===== src/rtl/data_collector_pkg.sv =====
// Shared types and helpers for the data-collector capture controller.
package data_collector_pkg;

    typedef enum logic [1:0] {
        IDLE    = 2'd0,
        COLLECT = 2'd1,
        DRAIN   = 2'd2
    } ch_state_t;

    // Width of a channel index; a single channel still gets a 1-bit id.
    function automatic int id_width(input int nb_ch);
        return (nb_ch <= 1) ? 1 : $clog2(nb_ch);
    endfunction

    function automatic int fifo_addr_width(input int depth);
        return $clog2(depth);
    endfunction

endpackage


===== src/rtl/collector_fifo.sv =====
// Per-channel synchronous first-word-fall-through FIFO; writes while full are discarded.
module collector_fifo
    import data_collector_pkg::*;
#(
    parameter int DEPTH = 8,
    parameter int WIDTH = 32
) (
    input  logic             clk,
    input  logic             rst,
    input  logic             wr_en,
    input  logic [WIDTH-1:0] din,
    output logic             full,
    input  logic             rd_en,
    output logic [WIDTH-1:0] dout,
    output logic             empty
);

    localparam int AW = fifo_addr_width(DEPTH);

    logic [WIDTH-1:0] mem [DEPTH];
    logic [AW:0]      wr_ptr;
    logic [AW:0]      rd_ptr;

    // Extra pointer MSB distinguishes full from empty when the addresses match.
    assign empty = (wr_ptr == rd_ptr);
    assign full  = (wr_ptr[AW-1:0] == rd_ptr[AW-1:0]) && (wr_ptr[AW] != rd_ptr[AW]);
    assign dout  = mem[rd_ptr[AW-1:0]];

    always_ff @(posedge clk or posedge rst) begin
        if (rst) begin
            wr_ptr <= '0;
            rd_ptr <= '0;
        end else begin
            if (wr_en && !full)
                wr_ptr <= wr_ptr + (AW+1)'(1);
            if (rd_en && !empty)
                rd_ptr <= rd_ptr + (AW+1)'(1);
        end
    end

    always_ff @(posedge clk) begin
        if (wr_en && !full)
            mem[wr_ptr[AW-1:0]] <= din;
    end

endmodule


===== src/rtl/data_collector_ctrl.sv =====
// Per-channel start/stop capture windows buffered in FIFOs, merged by a
// round-robin arbiter onto one tagged valid/ready stream.
module data_collector_ctrl
    import data_collector_pkg::*;
#(
    parameter int G_NB_COLLECTOR = 2,
    parameter int G_DATA_WIDTH   = 32,
    parameter int G_FIFO_DEPTH   = 8,
    parameter int G_CNT_WIDTH    = 16,
    localparam int IW = id_width(G_NB_COLLECTOR)
) (
    input  logic                                   clk,
    input  logic                                   rst,
    input  logic [G_NB_COLLECTOR-1:0]              i_start,
    input  logic [G_NB_COLLECTOR-1:0]              i_stop,
    input  logic [G_CNT_WIDTH-1:0]                 i_nb_samples,
    input  logic [G_NB_COLLECTOR-1:0]              i_valid,
    input  logic [G_NB_COLLECTOR*G_DATA_WIDTH-1:0] i_data,
    output logic                                   o_valid,
    output logic [G_DATA_WIDTH-1:0]                o_data,
    output logic [IW-1:0]                          o_id,
    input  logic                                   i_ready,
    output logic [G_NB_COLLECTOR-1:0]              o_busy,
    output logic [G_NB_COLLECTOR-1:0]              o_done,
    output logic [G_NB_COLLECTOR-1:0]              o_overflow
);

    localparam logic [G_CNT_WIDTH-1:0] CNT_ONE = G_CNT_WIDTH'(1);

    ch_state_t                 state [G_NB_COLLECTOR];
    logic [G_CNT_WIDTH-1:0]    count [G_NB_COLLECTOR];
    logic [G_CNT_WIDTH-1:0]    limit [G_NB_COLLECTOR];
    logic [G_DATA_WIDTH-1:0]   fifo_dout [G_NB_COLLECTOR];
    logic [G_NB_COLLECTOR-1:0] fifo_wr, fifo_rd, fifo_full, fifo_empty, holds_out;
    logic [IW-1:0]             rr_ptr, grant_idx, arb_idx;
    logic                      grant_any, load;

    for (genvar c = 0; c < G_NB_COLLECTOR; c++) begin : g_fifo
        collector_fifo #(
            .DEPTH(G_FIFO_DEPTH),
            .WIDTH(G_DATA_WIDTH)
        ) u_fifo (
            .clk  (clk),
            .rst  (rst),
            .wr_en(fifo_wr[c]),
            .din  (i_data[c*G_DATA_WIDTH +: G_DATA_WIDTH]),
            .full (fifo_full[c]),
            .rd_en(fifo_rd[c]),
            .dout (fifo_dout[c]),
            .empty(fifo_empty[c])
        );
    end

    assign load = !o_valid || i_ready;

    // Scan downward so the lowest offset from the RR pointer wins.
    always_comb begin
        grant_any = 1'b0;
        grant_idx = '0;
        arb_idx   = '0;
        for (int i = G_NB_COLLECTOR - 1; i >= 0; i--) begin
            arb_idx = IW'((int'(rr_ptr) + i) % G_NB_COLLECTOR);
            if (!fifo_empty[arb_idx]) begin
                grant_any = 1'b1;
                grant_idx = arb_idx;
            end
        end
    end

    always_comb begin
        fifo_wr   = '0;
        fifo_rd   = '0;
        holds_out = '0;
        for (int c = 0; c < G_NB_COLLECTOR; c++) begin
            fifo_wr[c]   = (state[c] == COLLECT) && i_valid[c];
            fifo_rd[c]   = load && grant_any && (grant_idx == IW'(c));
            holds_out[c] = o_valid && (o_id == IW'(c));
        end
    end

    always_ff @(posedge clk or posedge rst) begin
        if (rst) begin
            o_valid <= 1'b0;
            o_data  <= '0;
            o_id    <= '0;
            rr_ptr  <= '0;
        end else if (load) begin
            o_valid <= grant_any;
            if (grant_any) begin
                o_data <= fifo_dout[grant_idx];
                o_id   <= grant_idx;
                rr_ptr <= (grant_idx == IW'(G_NB_COLLECTOR - 1)) ? '0 : grant_idx + IW'(1);
            end
        end
    end

    always_ff @(posedge clk or posedge rst) begin
        if (rst) begin
            for (int c = 0; c < G_NB_COLLECTOR; c++) begin
                state[c] <= IDLE;
                count[c] <= '0;
                limit[c] <= '0;
            end
            o_busy     <= '0;
            o_done     <= '0;
            o_overflow <= '0;
        end else begin
            for (int c = 0; c < G_NB_COLLECTOR; c++) begin
                o_done[c] <= 1'b0;
                case (state[c])
                    IDLE: begin
                        if (i_start[c] && !i_stop[c]) begin
                            state[c]      <= COLLECT;
                            limit[c]      <= i_nb_samples;
                            count[c]      <= '0;
                            o_overflow[c] <= 1'b0;
                            o_busy[c]     <= 1'b1;
                        end
                    end
                    COLLECT: begin
                        // Dropped samples still count toward the limit; count saturates.
                        if (i_valid[c]) begin
                            if (count[c] != '1)
                                count[c] <= count[c] + CNT_ONE;
                            if (fifo_full[c])
                                o_overflow[c] <= 1'b1;
                        end
                        if (i_stop[c] || (i_valid[c] && (limit[c] != '0) &&
                                          ((count[c] + CNT_ONE) == limit[c])))
                            state[c] <= DRAIN;
                    end
                    DRAIN: begin
                        if (fifo_empty[c] && !holds_out[c]) begin
                            state[c]  <= IDLE;
                            o_busy[c] <= 1'b0;
                            o_done[c] <= 1'b1;
                        end
                    end
                    default: begin
                        state[c]  <= IDLE;
                        o_busy[c] <= 1'b0;
                    end
                endcase
            end
        end
    end

endmodule


===== config.mk =====
export PLATFORM = ihp-sg13g2
export DESIGN_NAME = data_collector_ctrl
export DESIGN_NICKNAME = d
export VERILOG_FILES = /design/src/rtl/data_collector_pkg.sv /design/src/rtl/collector_fifo.sv /design/src/rtl/data_collector_ctrl.sv
export SDC_FILE = /design/constraint.sdc
export NUM_CORES = 1
export LEC_CHECK = 0
export BUFFER_PORTS_ARGS = -buffer_cell sg13g2_buf_2
export CORE_MARGIN = 35
export CORE_UTILIZATION = 30
export CTS_CLUSTER_DIAMETER = 200
export DETAILED_ROUTE_END_ITERATION = 7
export GPL_TIMING_DRIVEN = 0
export HOLD_SLACK_MARGIN = 0.06
export MAX_ROUTING_LAYER = Metal4
export PLACE_DENSITY_LB_ADDON = 0.25
export SYNTH_ARGS = -nofsm -noshare
export SYNTH_HDL_FRONTEND = slang
export SYNTH_SLANG_ARGS = --single-unit

===== constraint.sdc =====
create_clock -name clk -period 6.9 [get_ports clk]
set_input_delay 1.38 -clock clk [delete_from_list [all_inputs] [get_ports clk]]
set_output_delay 1.38 -clock clk [all_outputs]
set_load 0.005 [all_outputs]

==> reports/qor.txt, run 1 <==
CRITICAL PATH
--------------------------------------------------------------------------------
Worst R2R End                                                         o_data[26]
Type of origin of the critical path                                    input pin
Beginning of the critical path                                        i_valid[0]
Worst path top cell family by delay                                 buffers and inverters
Worst-path maximum fanout                                                      8
Arrival time at the worst endpoint                                       2.96 ns
Series of cell instances along the critical path                    buf_2 > and2_1 > buf_2 > nor2b_2 > and2_1 > buf_4 > and3_1 > buf_4 > buf_8 > buf_1 > mux2_1
Worst Path Required                                                      7.12 ns
Crit path kind                                                            in2reg
Category of the worst setup path capture point                         flip-flop
Reg-to-reg startpoint                                               g_fifo[0].u_fifo.rd_ptr[0]
Max stage delay cell, worst path                                           buf_1
Endpoint of the most critical setup path                            g_fifo[0].u_fifo.mem[3][21]
Register-to-register path setup slack                                    4.54 ns
Depth of the most critical reg-to-reg path                                     9
Count of cell instances traversed by the critical path                        11
CP Buf/Inv Count                                                               6
Delay of the slowest cell on the worst path                              0.30 ns

DETAILED ROUTING
--------------------------------------------------------------------------------
Number of DRC markers after the initial detailed-route iteration             789
Post-detailed-routing wire length                                      118500 µm
Average wire per cell in the routed design                              40.18 µm
Wire length on Metal4                                                    1020 µm
Routed wire length on Metal3                                            57550 µm
Vias post-DR                                                               17972
Antenna-violating nets left                                                    0
First-pass DRT Iterations                                                      5
Metal2 WL                                                               59960 µm
Vias/cell                                                                  6.092
DRC viols                                                                      0

FINAL LAYOUT
--------------------------------------------------------------------------------
Final std cells w/o fill                                                    2950
Fraction of final layout cells with drive strength greater than 1         10.62%
Layout Nets                                                                 3037
Top library cells by usage in the layout, fill and taps aside       dfrbpq_1, mux2_1, tiehi
Cell area after layout                                               0.06466 mm²
Leading cell type in the layout, fill and taps excluded                 dfrbpq_1
Growth of design area from synthesis to finish                            17.58%

CLOCK TREE
--------------------------------------------------------------------------------
Post-CTS resize count                                                          0
Clock Pin Slew Worst Setup and Hold Paths                                0.02 ns
Total clock buffers created by CTS                                            97
Clock insertion delay at the later pin of the skew report                0.35 ns
CTS tree                                                                   built
Sinks on Clock Net                                                           637
Post-CTS Hold Buffers                                                          0
Root buffer selected by CTS                                               buf_16
Number of H-tree levels                                                        4
Post-CTS Setup Bufs                                                            0
Deepest clock path buffer count                                                3

FLOORPLAN
--------------------------------------------------------------------------------
Horizontal die dimension                                                498.2 µm
Area enclosed by the die boundary                                     0.2482 mm²
Starting Density                                                          30.37%
Die Ht                                                                  498.2 µm
Tap cell instance count                                                        0
Site Rows                                                                    112
Core region area                                                      0.1811 mm²
Number of ports placed on the die boundary                                   129

PLACED DESIGN
--------------------------------------------------------------------------------
Pre-CTS worst setup slack                                               3.748 ns
Count of input and output buffers                                             64
Detailed placer's ending HPWL                                           92510 µm
Gpl congestion                                                            0.6372
Placed cell count                                                           2849
Placement Cell Area                                                  0.06022 mm²

GLOBAL ROUTE
--------------------------------------------------------------------------------
Number of global-route vias before repair                                  20176
Global-route usage over all layers                                        8.420%
Maximum number of pins on one net before global-route repair                  17
First-pass GRT wire length                                             171600 µm
Initial antenna violation count                                                7
Total grt overflow                                                             0

HOLD PATH
--------------------------------------------------------------------------------
Kind of path behind the tightest hold check                              reg2reg

OUTCOME
--------------------------------------------------------------------------------
Result of the run                                                   finished with violations
Failing checks                                                      max-fanout violations

STA
--------------------------------------------------------------------------------
Setup TNS                                                                   0 ns
Least setup slack across all paths after layout                         4.154 ns
Period utilisation layout                                                 39.80%
Achievable clock frequency                                             364.1 MHz
Setup repair after global routing missed its margin                           no
Slew HR                                                                   78.79%
Worst-case clock skew                                                 0.01834 ns
Final hold violation count                                                     0
Final Slew Violations                                                          0
Total setup violations reported at the end of the flow                         0
Tightest Pin Transition                                                0.5319 ns
Final min period                                                        2.746 ns
Number of max-fanout violations in the final report                            1

POWER
--------------------------------------------------------------------------------
Pwr/cell area                                                       222.9 mW/mm²
Leak pwr                                                                 7720 nW
Max rail drop VDD                                                       5.934 mV

SYNTH
--------------------------------------------------------------------------------
Synth Register Bits                                                          637
Synth warn                                                                     1
Cell count after synthesis                                                  2145
Mean post-synth cell area                                              25.64 µm²
Distinct cell type count after synthesis                                      39
Combined area of all synthesized cells                               0.05499 mm²
Sequential area share after synthesis                                     56.75%

RUN
--------------------------------------------------------------------------------
Max Cap Viol                                                                   0

[layer usage]
layer | track usage (%) | share of wire (%)
Metal3 | 10.86 | 49
Metal4 | 0.006574 | 0.86
Metal2 | 13.82 | 51
Metal5 | - | 0
[worst register-to-register path, delay by kind of cell (launching register included)]
kind                   cells  stage delay, ns
buffers and inverters      5            1.30
AO/OA/AOI/OAI              1            0.14
multiplexers               2            0.54
flip-flops                 1            0.17
AND/OR/NAND/NOR            1            0.09
[sequential cells by signal (all words and copies together), names as in the netlist]
signal / flops
count: 32
g_fifo.u_fifo.mem: 512
g_fifo.u_fifo.rd_ptr: 8
g_fifo.u_fifo.wr_ptr: 8
limit: 32
o_busy: 2
o_data: 32
o_done: 2
o_id: 1
o_overflow: 2
o_valid: 1
rr_ptr: 1
state: 4
[cell usage after synthesis]
master    number  area [µm²]
a21o_1        18       228.6
a21oi_1       29       263.1
a221oi_1       3       43.55
a22oi_1       36       390.5
and2_1         4       36.29
and3_1        10       127.0
and3_2         1       12.70
and4_1         3       43.55
buf_1        130       943.5
buf_16         1       45.36
buf_2         58       526.2
buf_4         41       595.1
buf_8         36       849.1
dfrbpq_1     637       31210
inv_1         19       103.4
mux2_1       607       11010
mux4_1       128        4877
nand2_1      103       747.5
nand2_2        2       21.77
nand2b_1      14       127.0
nand2b_2       1       14.52
nand3_1       25       226.8
nand3b_1       7       88.91
nand4_1       17       185.1
nor2_1        36       261.3
nor2_2         3       32.66
nor2b_1       10       90.72
nor2b_2        3       38.10
nor3_1        25       226.8
nor3_2         1       16.33
nor4_1         9       97.98
nor4_2         4       87.09
o21ai_1       61       553.4
or2_1          5       45.36
or3_1          4       50.80
or4_1          2       29.03
tiehi          1       7.258
xnor2_1       29       420.9
xor2_1        22       319.3
[how the worst min path moves through the flow]
stage	startpoint	endpoint	slack, ns	cells after the start
CTS	o_data[31]	o_data[31]	0.28	2
global route	o_data[15]	o_data[15]	0.30	2
finish	o_data[31]	o_data[31]	0.28	2
detailed placement	o_data[22]	o_data[22]	0.27	2
floorplan	g_fifo[0].u_fifo.wr_ptr[3]	g_fifo[0].u_fifo.wr_ptr[3]	0.27	1
global placement	o_data[18]	o_data[18]	0.27	2
[logic make-up (layout without fill, tap and decap cells)]
group | count (synthesis) | after routing | synth area share, %
multiplexers | 735 | 735 | 28.90
flip-flops | 637 | 637 | 56.75
AND/OR/NAND/NOR | 289 | 289 | 4.741
buffers and inverters | 285 | 576 | 5.569
AO/OA/AOI/OAI | 147 | 147 | 2.690
XOR/XNOR | 51 | 51 | 1.346
other | 1 | 515 | 0.01320
[power by group]
| group | total (W) | internal [W] | switching, W |
|---|---|---|---|
| Combinational | 0.00365 | 0.00217 | 0.00148 |
| Sequential | 0.00760 | 0.00708 | 0.000525 |
| Clock | 0.00316 | 0.00205 | 0.00110 |
[final cells by class]
type / instances / area [µm²]
fillers: 10936 / 116400
flip-flops and latches: 637 / 31210
multi-input cells: 1222 / 20720
clock buffers: 98 / 4424
tie cells: 512 / 3716
plain buffers: 266 / 2959
repair buffers: 193 / 1517
inverters: 19 / 103.4
diodes: 3 / 16.33
[per-stage QoR]
stage               total power (W)  util (%)  hold WS (ns)
floorplan                   0.01020         -        0.2656
global placement            0.01112     32.74        0.2731
detailed placement          0.01133     33.26        0.2717
CTS                         0.01452     35.70        0.2837
global route                0.01501     35.71        0.2966
finish                      0.01441     35.71        0.2807
(Power assumes the default switching activity.)
==> inputs of run 2 (changes only) <==
--- a/config.mk
+++ b/config.mk
@@ -5,6 +5,7 @@
 export SDC_FILE = /design/constraint.sdc
 export NUM_CORES = 1
 export LEC_CHECK = 0
+export ABC_AREA = 1
 export BUFFER_PORTS_ARGS = -buffer_cell sg13g2_buf_2
 export CORE_MARGIN = 35
 export CORE_UTILIZATION = 30
==> constraint.sdc (replaced) <==
create_clock -name clk -period 2.4 [get_ports clk]
set_input_delay 0.48 -clock clk [delete_from_list [all_inputs] [get_ports clk]]
set_output_delay 0.48 -clock clk [all_outputs]
set_load 0.005 [all_outputs]
==> reports/qor.txt, run 2 <==
GLOBAL ROUTE
--------------------------------------------------------------------------------
Global-route usage over all layers                                        11.67%   was 8.420%
Number of global-route vias before repair                                  26327   was 20176
First-pass GRT wire length                                             226700 µm   was 171600 µm
Initial antenna violation count                                                0   was 7
Total grt overflow                                                             0   unchanged
Maximum number of pins on one net before global-route repair                  17   unchanged

FINAL LAYOUT
--------------------------------------------------------------------------------
Leading cell type in the layout, fill and taps excluded                  nand2_1   was dfrbpq_1
Growth of design area from synthesis to finish                            20.80%   was 17.58%
Top library cells by usage in the layout, fill and taps aside       nand2_1, o21ai_1, dfrbpq_1   was dfrbpq_1, mux2_1, tiehi
Total of fill cells in the finished design                                 11201   was 10936
Final std cells w/o fill                                                    4146   was 2950
Largest register FFs                                                         512   unchanged
Layout Nets                                                                 4236   was 3037
Fraction of final layout cells with drive strength greater than 1         7.984%   was 10.62%
Final core utilization                                                    36.82%   was 35.71%
Total inserted antenna cells                                                   0   was 3

FLOORPLAN
--------------------------------------------------------------------------------
Starting Density                                                          30.48%   was 30.37%
Die Ht                                                                  491.9 µm   was 498.2 µm
Horizontal die dimension                                                491.9 µm   was 498.2 µm
Tap cell instance count                                                        0   unchanged
Area enclosed by the die boundary                                     0.2420 mm²   was 0.2482 mm²
Number of ports placed on the die boundary                                   129   unchanged
Site Rows                                                                    110   was 112
Core region area                                                      0.1752 mm²   was 0.1811 mm²

CLOCK TREE
--------------------------------------------------------------------------------
Sinks on Clock Net                                                           637   unchanged
Clock insertion delay at the later pin of the skew report                0.38 ns   was 0.35 ns
Number of H-tree levels                                                        4   unchanged
Post-CTS Hold Buffers                                                          0   unchanged
Clock Pin Slew Worst Setup and Hold Paths                                0.03 ns   was 0.02 ns
CTS tree                                                                   built   unchanged
Total clock buffers created by CTS                                            97   unchanged
Root buffer selected by CTS                                               buf_16   unchanged
Deepest clock path buffer count                                                3   unchanged

DETAILED ROUTING
--------------------------------------------------------------------------------
Vias/cell                                                                  6.178   was 6.092
Average wire per cell in the routed design                              39.28 µm   was 40.18 µm
Antenna-violating nets left                                                    0   unchanged
First-pass DRT Iterations                                                      5   unchanged
DRC viols                                                                      0   unchanged
Vias post-DR                                                               25615   was 17972
Number of DRC markers after the initial detailed-route iteration            1529   was 789
Post-detailed-routing wire length                                      162900 µm   was 118500 µm

POWER
--------------------------------------------------------------------------------
Max rail drop VDD                                                       18.44 mV   was 5.934 mV
Leak pwr                                                                 7220 nW   was 7720 nW
Pwr/cell area                                                       641.2 mW/mm²   was 222.9 mW/mm²
Power after layout                                                     0.04137 W   was 0.01441 W

SYNTH
--------------------------------------------------------------------------------
Synth top area cells                                                dfrbpq_1, o21ai_1, nand2_1   was dfrbpq_1, mux2_1, mux4_1
Sequential area share after synthesis                                     58.43%   was 56.75%
Primary FF master, synth                                                dfrbpq_1   unchanged
Distinct cell type count after synthesis                                      33   was 39
Combined area of all synthesized cells                               0.05341 mm²   was 0.05499 mm²
Area share of the largest cell type after synthesis                       58.43%   was 56.75%
Library cell with the highest instance count after synthesis             nand2_1   was dfrbpq_1
Synth Register Bits                                                          637   unchanged
Most common library cells after synthesis                           nand2_1, dfrbpq_1, o21ai_1   was dfrbpq_1, mux2_1, buf_1
Cell count after synthesis                                                  3175   was 2145
Top cell type by total area after synthesis                             dfrbpq_1   unchanged
Mean post-synth cell area                                              16.82 µm²   was 25.64 µm²
Synth warn                                                                     1   unchanged

CRITICAL PATH
--------------------------------------------------------------------------------
Delay of the slowest cell on the worst path                              0.31 ns   was 0.30 ns
Register-to-register path setup slack                                    0.14 ns   was 4.54 ns
Arrival time at the worst endpoint                                       2.48 ns   was 2.96 ns
Depth of the most critical reg-to-reg path                                    14   was 9
Series of cell instances along the critical path                    buf_1 > buf_2 > xor2_1 > nor3_2 > nand2b_1 > nand2_2 > nor2_1 > nand2_1 > buf_1 > buf_2 > buf_1 > buf_1 > nand2_1 > o21ai_1   was buf_2 > and2_1 > buf_2 > nor2b_2 > and2_1 > buf_4 > and3_1 > buf_4 > buf_8 > buf_1 > mux2_1
Most numerous cell on the critical path                                    buf_1
Crit path kind                                                           reg2reg   was in2reg
Max stage delay cell, worst path                                           buf_1   unchanged
Worst R2R End                                                       g_fifo[1].u_fifo.mem[1][15]   was o_data[26]
Worst path top cell family by delay                                 buffers and inverters   unchanged
Reg-to-reg startpoint                                               g_fifo[1].u_fifo.rd_ptr[2]   was g_fifo[0].u_fifo.rd_ptr[0]
Worst-path maximum fanout                                                      8   unchanged
Worst Path Required                                                      2.62 ns   was 7.12 ns
Type of origin of the critical path                                    flip-flop   was input pin
CP Buf/Inv Count                                                               6   unchanged
Count of cell instances traversed by the critical path                        14   was 11
Category of the worst setup path capture point                         flip-flop   unchanged

STA
--------------------------------------------------------------------------------
Final min period                                                        2.262 ns
Smallest hold slack                                                    0.2832 ns   was 0.2807 ns
Setup repair after global routing missed its margin                           no   unchanged
Tightest Pin Transition                                                0.5511 ns   was 0.5319 ns
Final hold violation count                                                     0   unchanged
Total setup violations reported at the end of the flow                         0   unchanged
Final Slew Violations                                                          0   unchanged
Least setup slack across all paths after layout                        0.1384 ns   was 4.154 ns
Slew HR                                                                   78.02%   was 78.79%
Period utilisation layout                                                 94.23%
Worst-case clock skew                                                 0.06120 ns   was 0.01834 ns
Number of max-fanout violations in the final report                            1   unchanged
Achievable clock frequency                                             442.2 MHz

PLACED DESIGN
--------------------------------------------------------------------------------
Gpl congestion                                                            0.5945   was 0.6372
Placed cell count                                                           4048   was 2849
Pre-CTS worst setup slack                                             -0.4217 ns   was 3.748 ns
Count of input and output buffers                                            128   was 64
Detailed placer's ending HPWL                                          126500 µm   was 92510 µm

OUTCOME
--------------------------------------------------------------------------------
Result of the run                                                   finished with violations   unchanged
Failing checks                                                      max-fanout violations   unchanged

RUN
--------------------------------------------------------------------------------
Max Cap Viol                                                                   0   unchanged

HOLD PATH
--------------------------------------------------------------------------------
Endpoint, Worst Hold                                                g_fifo[1].u_fifo.mem[5][19]   was o_data[31]
Kind of path behind the tightest hold check                              reg2reg   unchanged
Hold-critical path depth                                                       2   unchanged
Worst hold start                                                    g_fifo[1].u_fifo.mem[5][19]   was o_data[31]

## run 2: cell count changes after synthesis, moves of 36 or more
cell / change
a221oi_1: +79
a21oi_1: +65
nand2_1: +659
buf_1: +72
nand3_1: +76
mux4_1: -128
nand2b_1: +55
inv_1: +179
buf_4: -37
buf_2: -36
mux2_1: -551
o21ai_1: +576
## run 2: per-layer routing
layer	GRT usage [%]	vias to the layer above	routed length [µm]
Metal1	-	12647	-
Metal2	19.49	12258	79820
Metal3	14.73	710	77050
Metal4	0.07591	0	5981
Metal5	-	-	0
## run 2: power breakdown
part | total, W | internal [W] | switching (W)
combinational | 0.0104 | 0.00360 | 0.00681
sequential | 0.0217 | 0.0202 | 0.00153
clock | 0.00922 | 0.00590 | 0.00331
## run 2: how the worst max path moves through the flow
stage,end,slack (ns),from
CTS,g_fifo[0].u_fifo.mem[7][2],0.01,state[2]
global route,o_data[3],0.004,g_fifo[1].u_fifo.rd_ptr[2]
floorplan,count[0],0.62,rst
detailed placement,o_data[12],-0.42,g_fifo[1].u_fifo.rd_ptr[1]
global placement,o_data[10],-0.37,g_fifo[1].u_fifo.rd_ptr[1]
finish,g_fifo[1].u_fifo.mem[1][15],0.14,g_fifo[1].u_fifo.rd_ptr[2]
## run 2: metrics by stage
step	setup TNS (ns)	cell area (µm²)
6_report	0	64520
5_1_grt	0	64520
4_1_cts	0	64440
3_5_place_dp	-28.49	59980
3_3_place_gp	-7.311	58280
2_1_floorplan	0	57120
## run 2: logic make-up after synthesis
group | Yosys count | share of synthesized area (%)
AND/OR/NAND/NOR | 1093 | 16.10
AO/OA/AOI/OAI | 902 | 16.55
flip-flops | 637 | 58.43
buffers and inverters | 436 | 5.643
multiplexers | 56 | 1.903
XOR/XNOR | 50 | 1.359
other | 1 | 0.01359
## run 2: layout make-up
| class | count | area (µm²) | area share, % |
|---|---|---|---|
| multi-input cells | 2101 | 19210 | 29.78 |
| tie cells | 512 | 3716 | 5.759 |
| flip-flops and latches | 637 | 31210 | 48.37 |
| plain buffers | 232 | 1891 | 2.930 |
| clock buffers | 98 | 4424 | 6.856 |
| inverters | 201 | 1107 | 1.715 |
| repair buffers | 365 | 2961 | 4.589 |
## run 2: timing repair
| item | CTS | global route |
|---|---|---|
| setup buffers | 0 | 3 |
| cloned | 0 | 0 |
| resized for setup | 25 | 26 |
| pin swaps | 1 | 1 |
| endpoints found under the setup margin | 192 | 168 |
## run 2: worst register-to-register path: stages, from the launching register on
cell      delay, ns
dfrbpq_1       0.17
buf_1          0.11
buf_2          0.20
xor2_1         0.11
nor3_2         0.14
nand2b_1       0.12
nand2_2        0.08
nor2_1         0.09
nand2_1        0.05
buf_1          0.19
buf_2          0.24
buf_1          0.18
buf_1          0.31
nand2_1        0.11
o21ai_1        0.06
==> inputs of run 3 (changes only) <==
--- a/config.mk
+++ b/config.mk
@@ -5,11 +5,10 @@
 export SDC_FILE = /design/constraint.sdc
 export NUM_CORES = 1
 export LEC_CHECK = 0
-export ABC_AREA = 1
 export BUFFER_PORTS_ARGS = -buffer_cell sg13g2_buf_2
 export CORE_MARGIN = 35
 export CORE_UTILIZATION = 30
-export CTS_CLUSTER_DIAMETER = 200
+export CTS_CLUSTER_SIZE = 4
 export DETAILED_ROUTE_END_ITERATION = 7
 export GPL_TIMING_DRIVEN = 0
 export HOLD_SLACK_MARGIN = 0.06
==> reports/qor.txt, run 3 (synthesized netlist as in run 1, its figures left out) <==
FINAL LAYOUT
--------------------------------------------------------------------------------
Leading cell type in the layout, fill and taps excluded                 dfrbpq_1   was nand2_1
Fraction of final layout cells with drive strength greater than 1         14.31%   was 7.984%
Total of fill cells in the finished design                                 10605   was 11201
Footprint of the multi-input gates                                   0.02072 mm²   was 0.01921 mm²
Top library cells by usage in the layout, fill and taps aside       dfrbpq_1, mux2_1, tiehi   was nand2_1, o21ai_1, dfrbpq_1
Cell area after layout                                               0.06975 mm²   was 0.06452 mm²
Largest register FFs                                                         512   unchanged
Layout Nets                                                                 3149   was 4236
Storage element area                                                 0.03121 mm²   about the same
Final std cells w/o fill                                                    3062   was 4146
Growth of design area from synthesis to finish                            26.83%   was 20.80%

FLOORPLAN
--------------------------------------------------------------------------------
Core region area                                                      0.1811 mm²   was 0.1752 mm²
Site Rows                                                                    112   was 110
Number of ports placed on the die boundary                                   129   unchanged
Starting Density                                                          30.37%   was 30.48%
Tap cell instance count                                                        0   unchanged
Horizontal die dimension                                                498.2 µm   was 491.9 µm
Area enclosed by the die boundary                                     0.2482 mm²   was 0.2420 mm²
Die Ht                                                                  498.2 µm   was 491.9 µm

CLOCK TREE
--------------------------------------------------------------------------------
Root buffer selected by CTS                                               buf_16   unchanged
CTS tree                                                                   built   unchanged
Deepest clock path buffer count                                                4   was 3
Post-CTS resize count                                                          2   was 25
Total clock buffers created by CTS                                           209   was 97
Number of H-tree levels                                                        5   was 4
Post-CTS Hold Buffers                                                          0   unchanged
Clock insertion delay at the later pin of the skew report                0.41 ns   was 0.38 ns
Post-CTS Setup Bufs                                                            0   unchanged
Clock Pin Slew Worst Setup and Hold Paths                                0.02 ns   was 0.03 ns
Sinks on Clock Net                                                           637   unchanged

PLACED DESIGN
--------------------------------------------------------------------------------
Detailed placer's ending HPWL                                           93160 µm   was 126500 µm
Placement Cell Area                                                  0.06022 mm²   was 0.05998 mm²
Placed cell count                                                           2849   was 4048
Count of input and output buffers                                             64   was 128
Gpl congestion                                                            0.6360   was 0.5945

DETAILED ROUTING
--------------------------------------------------------------------------------
Average wire per cell in the routed design                              39.90 µm   was 39.28 µm
Antenna-violating nets left                                                    0   unchanged
Vias/cell                                                                  6.050   was 6.178
Vias post-DR                                                               18525   was 25615
Number of DRC markers after the initial detailed-route iteration             700   was 1529
First-pass DRT Iterations                                                      6   was 5
Post-detailed-routing wire length                                      122200 µm   was 162900 µm
DRC viols                                                                      0   unchanged

STA
--------------------------------------------------------------------------------
Worst-case clock skew                                                 0.01188 ns   was 0.06120 ns
Setup TNS                                                                   0 ns   unchanged
Final hold violation count                                                     0   unchanged
Final Slew Violations                                                          0   unchanged
Smallest hold slack                                                    0.2716 ns   was 0.2832 ns
Achievable clock frequency                                             440.3 MHz   was 442.2 MHz
Total setup violations reported at the end of the flow                         0   unchanged
Final min period                                                        2.271 ns   was 2.262 ns
Period utilisation layout                                                 94.63%   was 94.23%
Slew HR                                                                   79.49%   was 78.02%
Tightest Pin Transition                                                0.5143 ns   was 0.5511 ns
Number of max-fanout violations in the final report                            1   unchanged
Setup repair after global routing missed its margin                           no   unchanged

CRITICAL PATH
--------------------------------------------------------------------------------
Worst-path maximum fanout                                                      8   unchanged
Category of the worst setup path capture point                         flip-flop   unchanged
Crit path kind                                                           reg2reg   unchanged
Type of origin of the critical path                                    flip-flop   unchanged
Arrival time at the worst endpoint                                       2.55 ns   was 2.48 ns
Worst Path Required                                                      2.68 ns   was 2.62 ns

GLOBAL ROUTE
--------------------------------------------------------------------------------
Maximum number of pins on one net before global-route repair                  17   unchanged
Total grt overflow                                                             0   unchanged
Global-route usage over all layers                                        8.643%   was 11.67%
Initial antenna violation count                                                8   was 0
First-pass GRT wire length                                             175900 µm   was 226700 µm
Number of global-route vias before repair                                  20652   was 26327

RUN
--------------------------------------------------------------------------------
Max Cap Viol                                                                   0   unchanged

OUTCOME
--------------------------------------------------------------------------------
Result of the run                                                   finished with violations   unchanged
Failing checks                                                      max-fanout violations   unchanged

HOLD PATH
--------------------------------------------------------------------------------
Kind of path behind the tightest hold check                               in2reg   was reg2reg

POWER
--------------------------------------------------------------------------------
Pwr/cell area                                                       710.8 mW/mm²   was 641.2 mW/mm²
Max rail drop VDD                                                       15.14 mV   was 18.44 mV
Power after layout                                                     0.04958 W   was 0.04137 W
Leak pwr                                                                 7549 nW   was 7220 nW

[run 3: cell types whose count changed in the layout (fill, tap and decap cells not counted), moves of 112 or more]
| cell | before | now |
|---|---|---|
| o21ai_1 | 637 | 61 |
| mux2_1 | 56 | 607 |
| inv_1 | 196 | 19 |
| nand2_1 | 757 | 103 |
| mux4_1 | 0 | 128 |
| buf_1 | 397 | 248 |
| buf_16 | 98 | 210 |
[run 3: critical path, cell delays in order, from the launching register on]
cell and delay, ns:
dfrbpq_1 0.17, buf_2 0.13, buf_2 0.15, buf_1 0.39, buf_1 0.19, buf_1 0.33, mux4_1 0.32, mux2_1 0.15
a22oi_1 0.22, nand2_1 0.09
[run 3: cell type report]
cell class | instances | share of cell area, %
buffer | 266 | 4.243
clock inverter | 2 | 0.01821
tie | 512 | 5.328
antenna | 2 | 0.01561
clock buffer | 209 | 13.59
inverter | 19 | 0.1509
sequential | 637 | 44.74
multi-input combinational | 1222 | 29.71
timing repair buffer | 193 | 2.203
[run 3: power breakdown]
part	internal, W	switching (W)
combinational	0.00624	0.00432
sequential	0.0204	0.00153
clock	0.0126	0.00450
[run 3: final timing paths]
| path | startpoint | endpoint | slack [ns] | cells past startpoint |
|---|---|---|---|---|
| max in group asynchronous | rst | o_data[22] | 0.18 | 8 |
| worst max-delay path | g_fifo[0].u_fifo.rd_ptr[0] | o_data[31] | 0.13 | 9 |
| worst min register to register | o_data[23] | o_data[23] | 0.28 | 2 |
| min in group asynchronous | rst | g_fifo[1].u_fifo.wr_ptr[3] | 0.71 | 3 |
| worst min-delay path | i_nb_samples[3] | limit[3] | 0.27 | 3 |
| worst max register to register | g_fifo[0].u_fifo.rd_ptr[0] | o_data[31] | 0.13 | 9 |
[run 3: metal layers]
metal	global-route usage [%]	routed length (µm)	share of wire, %	vias up
Metal1	-	-	-	9703
Metal4	0	1279	1.0	0
Metal3	10.92	58020	47	241
Metal2	14.48	62870	51	8581
Metal5	-	0	0	-
[run 3: through the flow]
step | util (%) | setup slack (ns)
after floorplan | - | 0.6165
after global placement | 32.74 | -0.1259
after detailed placement | 33.26 | -0.2361
after CTS | 38.51 | 0.03857
after global routing | 38.52 | 0.002234
final | 38.52 | 0.1290
